$ cat config.mk
export PLATFORM = ihp-sg13g2
export DESIGN_NAME = tile_sdram_arbiter
export DESIGN_NICKNAME = d
export VERILOG_FILES = /design/src/rtl/tile_sdram_arbiter.sv
export SDC_FILE = /design/constraint.sdc
export NUM_CORES = 1
export LEC_CHECK = 0
export BUFFER_PORTS_ARGS = -buffer_cell sg13g2_buf_2
export CAP_MARGIN = 20
export CORE_MARGIN = 22
export CORE_UTILIZATION = 51
export CTS_BUF_LIST = sg13g2_buf_16
export CTS_CLUSTER_SIZE = 7
export DETAILED_ROUTE_END_ITERATION = 6
export PLACE_DENSITY = 0.86
export SKIP_LAST_GASP = 1
export SLEW_MARGIN = 20
export SYNTH_ARGS = -nofsm -noshare
export SYNTH_HDL_FRONTEND = slang
export SYNTH_SLANG_ARGS = --single-unit
$ cat constraint.sdc
create_clock -name CLK_32M -period 1.3 [get_ports CLK_32M]
set_clock_uncertainty 0.15 [all_clocks]
set_input_delay 0.065 -clock CLK_32M [delete_from_list [all_inputs] [get_ports CLK_32M]]
set_output_delay 0.065 -clock CLK_32M [all_outputs]
set_load 0.01 [all_outputs]
$ cat src/rtl/tile_sdram_arbiter.sv
// tile_sdram_arbiter
//   Shares one toggle-handshake SDRAM read port among NUM_REQ tilemap-layer
//   fetchers. Grants round-robin, keeps one SDRAM request in flight, and
//   returns the addressed 32-bit half of the 64-bit SDRAM word.
//
// Ports
//   CLK_32M   system clock, rising edge
//   reset     synchronous, active-high
//   req       level request per requester
//   req_addr  flattened 32-bit-word addresses, requester i at [i*ADDR_W +: ADDR_W]
//   rdy       one-cycle completion pulse per requester
//   rdata     flattened read data, requester i at [i*32 +: 32], valid with rdy[i]
//   sdr_addr  SDRAM 16-bit-word address (bits [24:1] of the byte address)
//   sdr_req   toggles once per issued SDRAM request
//   sdr_rdy   request complete when sdr_rdy == sdr_req
//   sdr_data  SDRAM read data, valid when sdr_rdy == sdr_req
//
// Handshakes
//   Upstream: requester i holds req[i] and its address until rdy[i] pulses.
//   Downstream: a request is outstanding while sdr_req != sdr_rdy; it is
//   complete (and sdr_data valid) once the two levels are equal again.
//
// Build option
//   TILE_SDRAM_ARB_CACHE_EN: adds one 64-bit line buffer per requester so a
//   read that falls in the last fetched line is served without SDRAM traffic.
module tile_sdram_arbiter #(
  parameter int          NUM_REQ   = 2,
  parameter int          ADDR_W    = 20,
  parameter logic [23:0] BASE_ADDR = 24'h000000
) (
  input  logic                      CLK_32M,
  input  logic                      reset,
  input  logic [NUM_REQ-1:0]        req,
  input  logic [NUM_REQ*ADDR_W-1:0] req_addr,
  output logic [NUM_REQ-1:0]        rdy,
  output logic [NUM_REQ*32-1:0]     rdata,
  output logic [23:0]               sdr_addr,
  output logic                      sdr_req,
  input  logic                      sdr_rdy,
  input  logic [63:0]               sdr_data
);

  localparam logic [1:0] ST_DRAIN = 2'd0;
  localparam logic [1:0] ST_IDLE  = 2'd1;
  localparam logic [1:0] ST_WAIT  = 2'd2;
  localparam logic [1:0] ST_DONE  = 2'd3;
  localparam logic [1:0] LAST_REQ = 2'(NUM_REQ - 1);

  logic [1:0]            state_q, state_d;
  logic [1:0]            rr_ptr_q, rr_ptr_d;
  logic [1:0]            winner_q, winner_d;
  logic                  half_q, half_d;
  logic [23:0]           sdr_addr_q, sdr_addr_d;
  logic                  sdr_req_q, sdr_req_d;
  logic [NUM_REQ-1:0]    rdy_q, rdy_d;
  logic [NUM_REQ*32-1:0] rdata_q, rdata_d;

  logic                  sdr_match;
  logic [3:0]            req_ext;
  logic                  any_req;
  logic [1:0]            pick;
  logic [1:0]            idx;
  logic [ADDR_W-1:0]     pick_addr;
  logic                  hit;
  logic [31:0]           hit_word;

  assign sdr_match = (sdr_rdy == sdr_req_q);

  // Round-robin search: walk k = NUM_REQ..1 so the last hit written is the
  // requester closest after rr_ptr, i.e. the first active one in search order.
  always_comb begin
    req_ext = 4'b0000;
    req_ext[NUM_REQ-1:0] = req;
    any_req = 1'b0;
    pick    = 2'd0;
    idx     = 2'd0;
    for (int k = NUM_REQ; k >= 1; k--) begin
      idx = 2'((32'(rr_ptr_q) + k) % NUM_REQ);
      if (req_ext[idx]) begin
        any_req = 1'b1;
        pick    = idx;
      end
    end
    pick_addr = req_addr[32'(pick)*ADDR_W +: ADDR_W];
  end

`ifdef TILE_SDRAM_ARB_CACHE_EN
  logic [63:0]       line_q [4];
  logic [ADDR_W-2:0] tag_q  [4];
  logic [3:0]        vld_q;
  logic [ADDR_W-2:0] ftag_q;

  always_comb begin
    hit      = vld_q[pick] && (tag_q[pick] == pick_addr[ADDR_W-1:1]);
    hit_word = pick_addr[0] ? line_q[pick][63:32] : line_q[pick][31:0];
  end

  // Line data and tags need no reset: nothing reads them while valid is clear.
  always_ff @(posedge CLK_32M) begin
    if (state_q == ST_IDLE && any_req) ftag_q <= pick_addr[ADDR_W-1:1];
    if (!reset && state_q == ST_WAIT && sdr_match) begin
      line_q[winner_q] <= sdr_data;
      tag_q[winner_q]  <= ftag_q;
    end
  end

  always_ff @(posedge CLK_32M) begin
    if (reset) begin
      vld_q <= 4'b0000;
    end else if (state_q == ST_WAIT && sdr_match) begin
      vld_q[winner_q] <= 1'b1;
    end
  end
`else
  always_comb begin
    hit      = 1'b0;
    hit_word = 32'h0;
  end
`endif

  always_comb begin
    state_d    = state_q;
    rr_ptr_d   = rr_ptr_q;
    winner_d   = winner_q;
    half_d     = half_q;
    sdr_addr_d = sdr_addr_q;
    sdr_req_d  = sdr_req_q;
    rdy_d      = '0;
    rdata_d    = rdata_q;
    case (state_q)
      // Swallow any completion still owed from before reset.
      ST_DRAIN: if (sdr_match) state_d = ST_IDLE;
      ST_IDLE: begin
        if (any_req) begin
          if (hit) begin
            // Buffer hit: no SDRAM traffic and no change to fairness order.
            rdy_d                          = NUM_REQ'(4'b0001 << pick);
            rdata_d[32'(pick)*32 +: 32]    = hit_word;
            state_d                        = ST_DONE;
          end else begin
            winner_d   = pick;
            half_d     = pick_addr[0];
            sdr_addr_d = BASE_ADDR + 24'({pick_addr, 1'b0});
            sdr_req_d  = ~sdr_req_q;
            rr_ptr_d   = pick;
            state_d    = ST_WAIT;
          end
        end
      end
      ST_WAIT: begin
        if (sdr_match) begin
          rdy_d                           = NUM_REQ'(4'b0001 << winner_q);
          rdata_d[32'(winner_q)*32 +: 32] = half_q ? sdr_data[63:32] : sdr_data[31:0];
          state_d                         = ST_DONE;
        end
      end
      // Bubble so the served requester can drop or change its request.
      default: state_d = ST_IDLE;
    endcase
  end

  always_ff @(posedge CLK_32M) begin
    if (reset) begin
      state_q    <= ST_DRAIN;
      rr_ptr_q   <= LAST_REQ;
      winner_q   <= 2'd0;
      half_q     <= 1'b0;
      sdr_addr_q <= 24'h0;
      rdy_q      <= '0;
      rdata_q    <= '0;
    end else begin
      state_q    <= state_d;
      rr_ptr_q   <= rr_ptr_d;
      winner_q   <= winner_d;
      half_q     <= half_d;
      sdr_addr_q <= sdr_addr_d;
      rdy_q      <= rdy_d;
      rdata_q    <= rdata_d;
    end
  end

  // sdr_req is a toggle level shared with the SDRAM controller; forcing it in
  // reset would fake a request, so it only ever changes on a real grant.
  always_ff @(posedge CLK_32M) begin
    if (!reset) sdr_req_q <= sdr_req_d;
  end

  assign rdy      = rdy_q;
  assign rdata    = rdata_q;
  assign sdr_addr = sdr_addr_q;
  assign sdr_req  = sdr_req_q;

endmodule
## Word level (Yosys, flattened, before mapping)

Index checks and enable logic that the tools add are counted.

- Register bits: 93
- Bits of input ports: 109
- Output and inout bits: 91
- Word-level logic and storage cells: 48

- Add/sub/neg operators: 3
- Multiply operators: 1
- $lt $le $gt $ge: 2
- Equality and inequality tests: 6
- Shifts and indexed selects: 4
- Mux-type cells: 14
- Bitwise logic cells: 4
- Reductions and logical operators: 6

Operators with widths:

| kind | count |
|---|---|
| $bwmux W64 | 1 |
| $shift A32 B34 Y64 const A | 1 |
| $shiftx A32 B34 Y64 | 1 |
| $shiftx A40 B8 Y20 | 1 |
| $neg A7 Y34 | 1 |
| $mux W32 | 1 |
| $mux W1 | 8 |
| $lt A1 B3 Y1 const B | 2 |
| $mux W2 | 3 |
| $ne A2 B2 Y1 const B | 3 |
| $pmux W2 S3 | 1 |
| $reduce_and A3 Y1 | 2 |
| $mul A2 B3 Y5 const B | 1 |
| $not A1 Y1 | 4 |
| $reduce_and A2 Y1 | 2 |
| $reduce_or A3 Y1 | 1 |
| $add A1 B1 Y1 const B | 2 |
| $eq A2 B1 Y1 const B | 1 |
| $eq A2 B2 Y1 const B | 1 |
| $logic_not A2 Y1 | 1 |
| $shl A1 B2 Y2 const A | 1 |
| $eq A1 B1 Y1 | 1 |

## Longest topological paths before layout

Gate-level depths: netlist (run 1).

- Depth after elaboration: 7
- Gate-level depth with buffers: 6
- Gate-level depth less buffers: 3

## Worst setup path after synthesis (run 1)

OpenSTA, ideal clock, no wires.

- Path kind: register -> register
- From: reg sdr_req_q, in the netlist sdr_req
- To: reg rdata_q[10], in the netlist rdata[10]
- Library setup time: 0.118 ns
- Arrival time: 0.776 ns
- Required time: 1.032 ns
- Slack: 0.256 ns
- Stages on the path, launching flop included: 6
- Path buffers: 2
- Period minus slack after synthesis: 1.044 ns
- Path through: dfrbpq_1 xnor2_1 nand3b_1 buf_4 buf_16 mux2_1

- Longest elaborated chain between the ends: 2

RTL lines:

| element | RTL line | source |
|---|---|---|
| start: declaration | 54 | `logic sdr_req_q, sdr_req_d;` |
| start signal: assignment | 185 | `if (!reset) sdr_req_q <= sdr_req_d;` |
| $eq A1 B1 Y1 | 67 | `assign sdr_match = (sdr_rdy == sdr_req_q);` |
| $reduce_and A2 Y1 (no source line) | n/a |  |
| end signal: assignment | 178 | `rdata_q <= rdata_d;` |
| end: declaration | 56 | `logic [NUM_REQ*32-1:0] rdata_q, rdata_d;` |

No other way between the ends.
A chain may end at the register's enable or synchronous reset.

## Worst setup path after layout (run 1)

- From: reg sdr_req_q, in the netlist sdr_req
- To: reg rdata_q[3], in the netlist rdata[3]

The elaborated chain is that of the path after synthesis.

==> results of run 1 <==
-- layout make-up --
cell class / instances / area (sq um) / share of cell area
Sequential cell: 91 / 4460 / 0.356
Clock buffer: 17 / 771 / 0.0616
Multi-Input combinational cell: 329 / 3750 / 0.299
Clock inverter: 5 / 27.2 / 0.00217
Inverter: 23 / 127 / 0.0101
Timing Repair Buffer: 286 / 2700 / 0.216
Tie cell: 95 / 689 / 0.0550
-- through the flow --
| step | total power [mW] | utilization | area [sq um] | cells | hold slack, ns |
|---|---|---|---|---|---|
| CTS | 8.52 | 0.735 | 12500 | 845 | 0.00168 |
| floorplan | 5.22 | - | 9690 | 590 | 0.0335 |
| global placement | 5.67 | 0.667 | 11400 | 801 | 0.101 |
| detailed placement | 5.73 | 0.667 | 11400 | 801 | 0.108 |
| finish | 8.51 | 0.736 | 12500 | 846 | 0.0205 |
| global route | 8.79 | 0.736 | 12500 | 846 | 0.0194 |
-- per-layer routing --
| layer | up-vias | track usage |
|---|---|---|
| Metal5 | - | 0 |
| Metal2 | 2054 | 0.264 |
| Metal4 | 0 | 0.00175 |
| Metal3 | 151 | 0.134 |
| Metal1 | 2370 | - |
-- synth_stat cells --
| cell | number |
|---|---|
| dfrbpq_1 | 91 |
| nor2b_1 | 66 |
| mux2_1 | 64 |
| a221oi_1 | 41 |
| a21oi_1 | 35 |
| nand2_1 | 34 |
| nand2b_1 | 33 |
| buf_1 | 27 |
| inv_1 | 22 |
| and2_1 | 21 |
| o21ai_1 | 20 |
| buf_2 | 14 |
| buf_16 | 6 |
| buf_4 | 5 |
| nor2_1 | 4 |
| nand3b_1 | 3 |
| nand3_1 | 2 |
| nor2b_2 | 2 |
| xnor2_1 | 2 |
| inv_2 | 1 |
| nand2_2 | 1 |
| or2_1 | 1 |
| tiehi | 1 |
| tielo | 1 |
-- timing repair --
| action | in CTS | in global routing |
|---|---|---|
| setup buffers | 0 | 1 |
| setup endpoints to repair | 0 | 5 |
| hold buffers | 22 | 0 |
| hold endpoints to repair | 24 | 0 |
-- sequential cells by signal, summed over array words and instances, names as in the netlist --
| register | cells |
|---|---|
| rr_ptr_q | 1 |
| winner_q | 1 |
| sdr_addr | 20 |
| rdata | 64 |
| state_q | 2 |
| sdr_req | 1 |
| rdy | 2 |
-- critical path, stage by stage (launching register included) --
cell      delay (ns)
dfrbpq_1        0.21
xnor2_1         0.15
nand3b_1        0.18
buf_4           0.13
buf_2           0.14
mux2_1          0.16
-- path summary, 6_finish.rpt --
kind	end	start	cells after the start	slack, ns
worst min register to register	sdr_req	sdr_req	1	0.15
worst min-delay path	rdata[14]	sdr_data[46]	4	0.02
worst max register to register	rdata[3]	sdr_req	5	0.08
worst max-delay path	rdata[3]	sdr_req	5	0.08
-- cells by family (layout without fill, tap and decap cells) --
kind of cell | count (synthesis) | after routing
and+or+nand+nor | 167 | 167
AOI/OAI and AO/OA | 96 | 96
DFF | 91 | 91
buffers and inverters | 75 | 331
muxes | 64 | 64
other | 2 | 95
xor gates and xnor gates | 2 | 2
-- placed cells by master, fill, tap and decap left out, drive strengths merged --
cell	netlist	layout
xnor2	2	2
mux2	64	64
a221oi	41	41
nand2	35	35
dfrbpq	91	91
a21oi	35	35
nor2	4	4
nand3	2	2
inv	23	28
buf	52	281
nor2b	68	68
nand3b	3	3
tiehi	1	91
and2	21	21
nand2b	33	33
o21ai	20	20
tielo	1	4
dlygate4sd3	0	22
or2	1	1
-- power by group through the flow --
stage / Sequential [mW] / Combinational [mW] / Clock, mW
2_1_floorplan: 4.34 / 0.881 / 0
3_3_place_gp: 4.30 / 1.37 / 0
3_5_place_dp: 4.32 / 1.41 / 0
4_1_cts: 4.29 / 1.46 / 2.77
5_1_grt: 4.31 / 1.61 / 2.87
6_report: 4.29 / 1.47 / 2.74
==> flow_summary.yaml, run 1 <==
synthesis:
  syn_avg_cell_area_sq_um: 18.1
  yosys_warnings: 1
  synth_top_area_share: 0.494
  synth_mux_area_frac: 0.129
  synth.distinct_cells: 24
  yosys.area_share.simple: 0.163
  synth-compound-area-share: 0.121
  synth_comb_area_leader: "simple AND/OR/NAND/NOR gates"
  syn_area_sq_um: 9020
  synth_area_leaders: "dfrbpq_1, mux2_1, nor2b_1, a221oi_1, a21oi_1"
  ys_seq_area_frac: 0.494
  postSynthCellCount: 497
  ys_ff_latch: 91
  synthXorXnorAreaFrac: 0.00322
  yosys.area.top_type: "dfrbpq_1"
sta:
  finalSetupViolations: 0
  finalCritPeriodShare: 0.940
  rsz0062_at_grt: "no"
  fin_crit_ns: 1.22
  slew_viol_final: 0
  slew_headroom: 0.911
  drv_fanout: 1
  worst_slew_pin_slew_ns: 0.224
  hold_viol: 0
  timing.final.ws_setup_ns: 0.0778
  fin_tns_setup_ns: 0
  max_freq_mhz: 818
clock_network:
  cts_max_level: 4
  insertion_delay_ns: 0.21
  clkSinkCount: 91
  cts_inserted_buffers: 17
  cts_root_buffer: "buf_16"
  post_cts_resized: 0
  cts.clk_slew.worst_paths_ns: 0.02
  cts.path.max_buffers: 2
  cts_tree: "built"
pwr:
  p_clk_frac: 0.323
  p_per_area_nw_per_um2: 679
  p_int_mw: 6.81
  power_frac_comb: 0.173
  leakagePower_nw: 381
  switching_share: 0.200
  seqPwrFrac: 0.505
  p_switching_mw: 1.70
  ir_worst_vdd_mv: 13.6
grt:
  grt_pass1_vias: 4739
  grt_max_degree: 17
  track_usage: 0.0959
  grt_overflow: 0
  antenna_found_initial: 0
  grt_pass1_wl_um: 33500
worst_setup_path:
  crit_path_end_kind: "register"
  crit_type: "reg2reg"
  crit_arrival_ns: 1.16
  worstSetupStartpointType: "register"
  path_max_fanout: 8
  cp_data_required_time_ns: 1.24
detailed_routing:
  vias_per_cell: 5.41
  wl_metal4_um: 1100
  first_pass_iters: 5
  vias: 4575
  wl_metal2_um: 12400
  wirelength_um: 22500
  top_layer_used: "Metal4"
  avgRoutedWirePerCell_um: 26.6
  wl_metal3_um: 9010
  route.detailed.drc: 0
  drtIter0Drc: 279
  detail-route-antenna-nets: 0
floorplan:
  die_area_sq_um: 31300
  core-area_sq_um: 17000
  n_tap_cell: 0
  die_h_um: 177
  initial_core_util: 0.530
  num_rows: 34
  ios: 200
  die_w_um: 177
finish:
  layout-drive-gt1-share: 0.273
  area_delta_synth_final_pct: 38.9
  nets: 952
  diodes: 0
  nFillCells: 744
run:
  drv_cap: 0
min_path:
  min_path_type: "in2reg"
outcome:
  violations: "max-fanout violations"
  status: "finished with violations"
placed_design:
  gp_congestion: 0.583
  io_buffers: 195
  detailed_place_hpwl_um: 18300
  dp_slack_ns: 0.0722
Power figures use the tool's default switching activity.
==> run 2, diff against run 1 <==
--- a/config.mk
+++ b/config.mk
@@ -5,7 +5,7 @@
 export SDC_FILE = /design/constraint.sdc
 export NUM_CORES = 1
 export LEC_CHECK = 0
-export BUFFER_PORTS_ARGS = -buffer_cell sg13g2_buf_2
+export BUFFER_PORTS_ARGS = -buffer_cell sg13g2_buf_4
 export CAP_MARGIN = 20
 export CORE_MARGIN = 22
 export CORE_UTILIZATION = 51
==> run 2 against run 1 <==
Compared with the run above: the flow still finishes with violations (max-fanout violations); setup slack worse by 0.065 ns; clock power about the same; cell count up 0.24%; register-to-register slack about the same; fmax down 5.1%; largest power group unchanged; highest routed layer is now Metal5.
==> flow_summary.yaml, run 2 (synthesis results as in run 1) <==
outcome:
  status: "finished with violations"
  violations: "max-fanout violations"
pwr:
  leakagePower_nw: 345
  p_per_area_nw_per_um2: 639
  ir_worst_vdd_mv: 10.2
finish:
  layout-drive-gt1-share: 0.284
  nets: 954
  area_delta_synth_final_pct: 52.0
  diodes: 0
  layout_common_cells: "buf_4, dfrbpq_1, tiehi"
  seq_area_sq_um: 4460
  final_area_sq_um: 13700
  nFillCells: 631
  multiInputGateArea_sq_um: 3750
  largest_reg_flops: 64
  final_common_cell: "buf_4"
  fin_cells: 848
sta:
  fin_tns_setup_ns: 0
  rsz0062_at_grt: "yes"
  finalCritPeriodShare: 0.990
  slew_headroom: 0.924
  drv_fanout: 1
  finalSetupViolations: 0
  max_freq_mhz: 777
  hold_viol: 0
  fin_crit_ns: 1.29
  slew_viol_final: 0
  worst_slew_pin_slew_ns: 0.190
clock_network:
  cts.clk_slew.worst_paths_ns: 0.02
  cts_root_buffer: "buf_16"
  cts_tree: "built"
  post-cts-setup-buffer-count: 0
  cts_max_level: 4
  clkSinkCount: 91
  insertion_delay_ns: 0.21
  cts.path.max_buffers: 2
  cts_inserted_buffers: 17
worst_setup_path:
  crit_path_end_kind: "register"
  rr_worst_depth: 5
  worst_r2r_startpoint: "sdr_req"
  rrSetupSlack_ns: 0.08
  worstSetupStartpointType: "input pin"
  crit_type: "in2reg"
  crit_arrival_ns: 1.20
  path_max_fanout: 8
  r2r_end: "rdata[48]"
  cp_data_required_time_ns: 1.21
placed_design:
  detailed_place_hpwl_um: 19100
  placed_cell_area_sq_um: 12500
  io_buffers: 195
  gp_congestion: 0.601
  dp.cells: 800
grt:
  grt_pass1_wl_um: 35400
  metal4_usage: 0.00247
  use_metal2: 0.278
  grt_max_degree: 17
  use_metal3: 0.145
  antenna_found_initial: 0
  grt_overflow: 0
  track_usage: 0.102
  grt_pass1_vias: 4853
  grt.busiest_layer: "Metal2"
detailed_routing:
  wl_metal4_um: 1030
  vias_per_cell: 5.47
  drtIter0Drc: 283
  detail-route-antenna-nets: 0
  vias: 4636
  wl_metal2_um: 13000
  first_pass_iters: 5
  wl_metal3_um: 9620
  route.detailed.drc: 0
  wirelength_um: 23700
  avgRoutedWirePerCell_um: 27.9
min_path:
  hold_depth: 4
  min_path_type: "in2reg"
  min_to: "rdata[57]"
  hold_start: "sdr_data[57]"
floorplan:
  die_h_um: 177
  die_area_sq_um: 31300
  num_rows: 34
  initial_core_util: 0.530
  core-area_sq_um: 17000
  n_tap_cell: 0
  ios: 200
  die_w_um: 177
run:
  drv_cap: 0
==> run 2: cell types whose count changed in the layout (fill, tap and decap cells not counted), sizes merged <==
cell         before  now
dlygate4sd3      22   26
buf             281  279
==> run 2: per-stage QoR <==
| step | util | worst slack (ns) | power (mW) | hold slack [ns] |
|---|---|---|---|---|
| global route | 0.805 | -0.00956 | 9.04 | 0.0174 |
| detailed placement | 0.732 | 0.0262 | 5.95 | 0.107 |
| global placement | 0.732 | 0.103 | 5.89 | 0.103 |
| finish | 0.805 | 0.0124 | 8.76 | 0.0136 |
| floorplan | - | 0.256 | 5.22 | 0.0335 |
| CTS | 0.804 | 0.0178 | 8.78 | 0.00269 |
==> run 2: final cells by class <==
type / instances / share of cell area
Clock buffer: 17 / 0.0563
Sequential cell: 91 / 0.325
Inverter: 23 / 0.00927
Multi-Input combinational cell: 329 / 0.274
Clock inverter: 5 / 0.00199
Tie cell: 95 / 0.0503
Timing Repair Buffer: 288 / 0.283
==> run 2: critical path, cell delays in order <==
cell	delay [ns]
dlygate4sd3_1	0.37
buf_4	0.11
and2_1	0.19
buf_1	0.22
o21ai_1	0.10
a221oi_1	0.15
==> run 2: worst max-delay path by stage <==
stage            start            to  cells after the start
3_3_place_gp   sdr_req     rdata[61]                      5
3_5_place_dp   sdr_req     rdata[60]                      5
2_1_floorplan  sdr_req     rdata[10]                      5
6_report        req[0]   sdr_addr[4]                      6
5_1_grt         req[0]  sdr_addr[17]                      6
4_1_cts        sdr_req     rdata[60]                      5
==> run 2: what timing repair did <==
item	CTS	global route
hold buffers	26	0
setup endpoints to repair	0	21
gates resized for setup	0	9
hold endpoints to repair	26	0
==> run 2: layer usage <==
layer / up-vias / share of wire
Metal3: 188 / 0.41
Metal5: - / 0.00068
Metal2: 2077 / 0.55
Metal1: 2368 / -
Metal4: 3 / 0.044
==> run 2: power by group <==
group | total [mW] | internal, mW | switching, mW
logic | 1.72 | 0.949 | 0.769
clock network | 2.74 | 1.90 | 0.840
registers | 4.30 | 4.18 | 0.124
==> run 3, diff against run 2 <==
--- a/config.mk
+++ b/config.mk
@@ -10,8 +10,9 @@
 export CORE_MARGIN = 22
 export CORE_UTILIZATION = 51
 export CTS_BUF_LIST = sg13g2_buf_16
-export CTS_CLUSTER_SIZE = 7
+export CTS_CLUSTER_SIZE = 6
 export DETAILED_ROUTE_END_ITERATION = 6
+export MAX_ROUTING_LAYER = Metal4
 export PLACE_DENSITY = 0.86
 export SKIP_LAST_GASP = 1
 export SLEW_MARGIN = 20
==> run 3 against run 2 <==
Compared with the run above: the flow still finishes with violations (max-fanout violations); combinational power hardly changed; cell count stayed put; register-to-register slack hardly changed; setup slack better by 0.029 ns; sequential share of layout area stayed put; via count is 0.13% higher; routed wire length is 0.27% higher; die area stayed put; critical endpoint unchanged; largest cell class unchanged; largest power group unchanged; highest routed layer is now Metal4.
==> flow_summary.yaml, run 3 (synthesis results as in run 1) <==
clock_network:
  cts_tree: "built"
  clkSinkCount: 91
  cts_max_level: 4
  cts.path.max_buffers: 2
  post-cts-setup-buffer-count: 0
  cts.clk_slew.worst_paths_ns: 0.02
  insertion_delay_ns: 0.21
  cts_inserted_buffers: 17
  cts_root_buffer: "buf_16"
detailed_routing:
  vias: 4642
  avgRoutedWirePerCell_um: 28.0
  detail-route-antenna-nets: 0
  vias_per_cell: 5.47
  first_pass_iters: 4
  route.detailed.drc: 0
  wl_metal4_um: 1040
  wl_metal3_um: 9650
  drtIter0Drc: 244
  wirelength_um: 23800
  wl_metal2_um: 13100
pwr:
  p_switching_mw: 1.73
  switching_share: 0.198
  leakagePower_nw: 345
  seqPwrFrac: 0.491
  ir_worst_vdd_mv: 10.2
  p_int_mw: 7.03
  p_clk_frac: 0.313
  power_frac_comb: 0.196
  p_per_area_nw_per_um2: 639
placed_design:
  gp_congestion: 0.753
  io_buffers: 195
  placed_cell_area_sq_um: 12500
  detailed_place_hpwl_um: 19100
  dp_slack_ns: 0.0262
worst_setup_path:
  cp_slowest_cell: "dlygate4sd3_1"
  crit_path_end_kind: "register"
  path_max_fanout: 8
  cp_data_required_time_ns: 1.21
  crit_chain: "dlygate4sd3_1 -> buf_4 -> and2_1 -> buf_1 -> o21ai_1 -> a221oi_1"
  crit_arrival_ns: 1.17
  worstSetupStartpointType: "input pin"
  slowest_delay_ns: 0.36
  crit_type: "in2reg"
floorplan:
  die_w_um: 177
  core-area_sq_um: 17000
  die_area_sq_um: 31300
  num_rows: 34
  n_tap_cell: 0
  ios: 200
  die_h_um: 177
  initial_core_util: 0.530
sta:
  hold_viol: 0
  timing.final.ws_setup_ns: 0.0412
  rsz0062_at_grt: "yes"
  max_freq_mhz: 794
  drv_fanout: 1
  slew_viol_final: 0
  fin_hold_ws_ns: 0.0158
  fin_crit_ns: 1.26
  slew_headroom: 0.926
  finalSetupViolations: 0
  finalCritPeriodShare: 0.968
  worst_slew_pin_slew_ns: 0.186
finish:
  final_common_cell: "buf_4"
  area_delta_synth_final_pct: 52.0
  nFillCells: 631
  largest_reg_flops: 64
  nets: 954
  diodes: 0
  layout_common_cells: "buf_4, dfrbpq_1, tiehi"
  final_area_sq_um: 13700
  layout-drive-gt1-share: 0.284
outcome:
  violations: "max-fanout violations"
  status: "finished with violations"
grt:
  grt_max_degree: 17
  grt_pass1_vias: 4895
  track_usage: 0.142
  antenna_found_initial: 0
  grt_overflow: 0
  grt_pass1_wl_um: 35700
run:
  drv_cap: 0
min_path:
  min_path_type: "in2reg"
==> run 3: area by class of cell <==
type	count	area [sq um]	area share
flip-flops and latches	91	4460	0.325
repair buffers	288	3880	0.283
clock buffers	17	771	0.0563
multi-input cells	329	3750	0.274
clock inverters	5	27.2	0.00199
inverters	23	127	0.00927
tie cells	95	689	0.0503
==> run 3: final timing paths <==
check	startpoint	to	slack [ns]	cells after the start
worst min-delay path	sdr_data[57]	rdata[57]	0.02	4
worst max-delay path	req[0]	sdr_addr[4]	0.04	6
worst max register to register	sdr_req	rdata[60]	0.08	5
worst min register to register	sdr_addr[9]	sdr_addr[9]	0.16	2
==> run 3: critical path, delay by kind of cell <==
family                 cells  cell delay, ns
buffers and inverters      3            0.68
AO/OA/AOI/OAI              2            0.24
AND/OR/NAND/NOR            1            0.18
==> run 3: stage by stage <==
step | power (mW) | utilization | cells | setup TNS (ns)
floorplan | 5.22 | - | 590 | 0
global placement | 5.89 | 0.732 | 800 | 0
detailed placement | 5.95 | 0.732 | 800 | 0
CTS | 8.78 | 0.804 | 848 | 0
global route | 9.04 | 0.805 | 848 | -0.0195
finish | 8.76 | 0.805 | 848 | 0
==> run 3: power groups by stage <==
stage                     Sequential, mW  Clock [mW]  Combinational (mW)
final                               4.30        2.74                1.72
after global routing                4.32        2.87                1.86
after CTS                           4.30        2.78                1.70
after detailed placement            4.33           0                1.62
after global placement              4.32           0                1.57
after floorplan                     4.34           0               0.881
==> run 3: routing by layer <==
| metal | share of wire | global-route usage | up-vias |
|---|---|---|---|
| Metal5 | 0 | - | - |
| Metal4 | 0.044 | 0.00247 | 0 |
| Metal3 | 0.41 | 0.144 | 148 |
| Metal2 | 0.55 | 0.280 | 2126 |
| Metal1 | - | - | 2368 |
==> run 3: repair_timing <==
item	CTS	global route
hold buffers	26	0
endpoints found under the setup margin	0	21
hold endpoints to repair	26	0
resized for setup	0	9
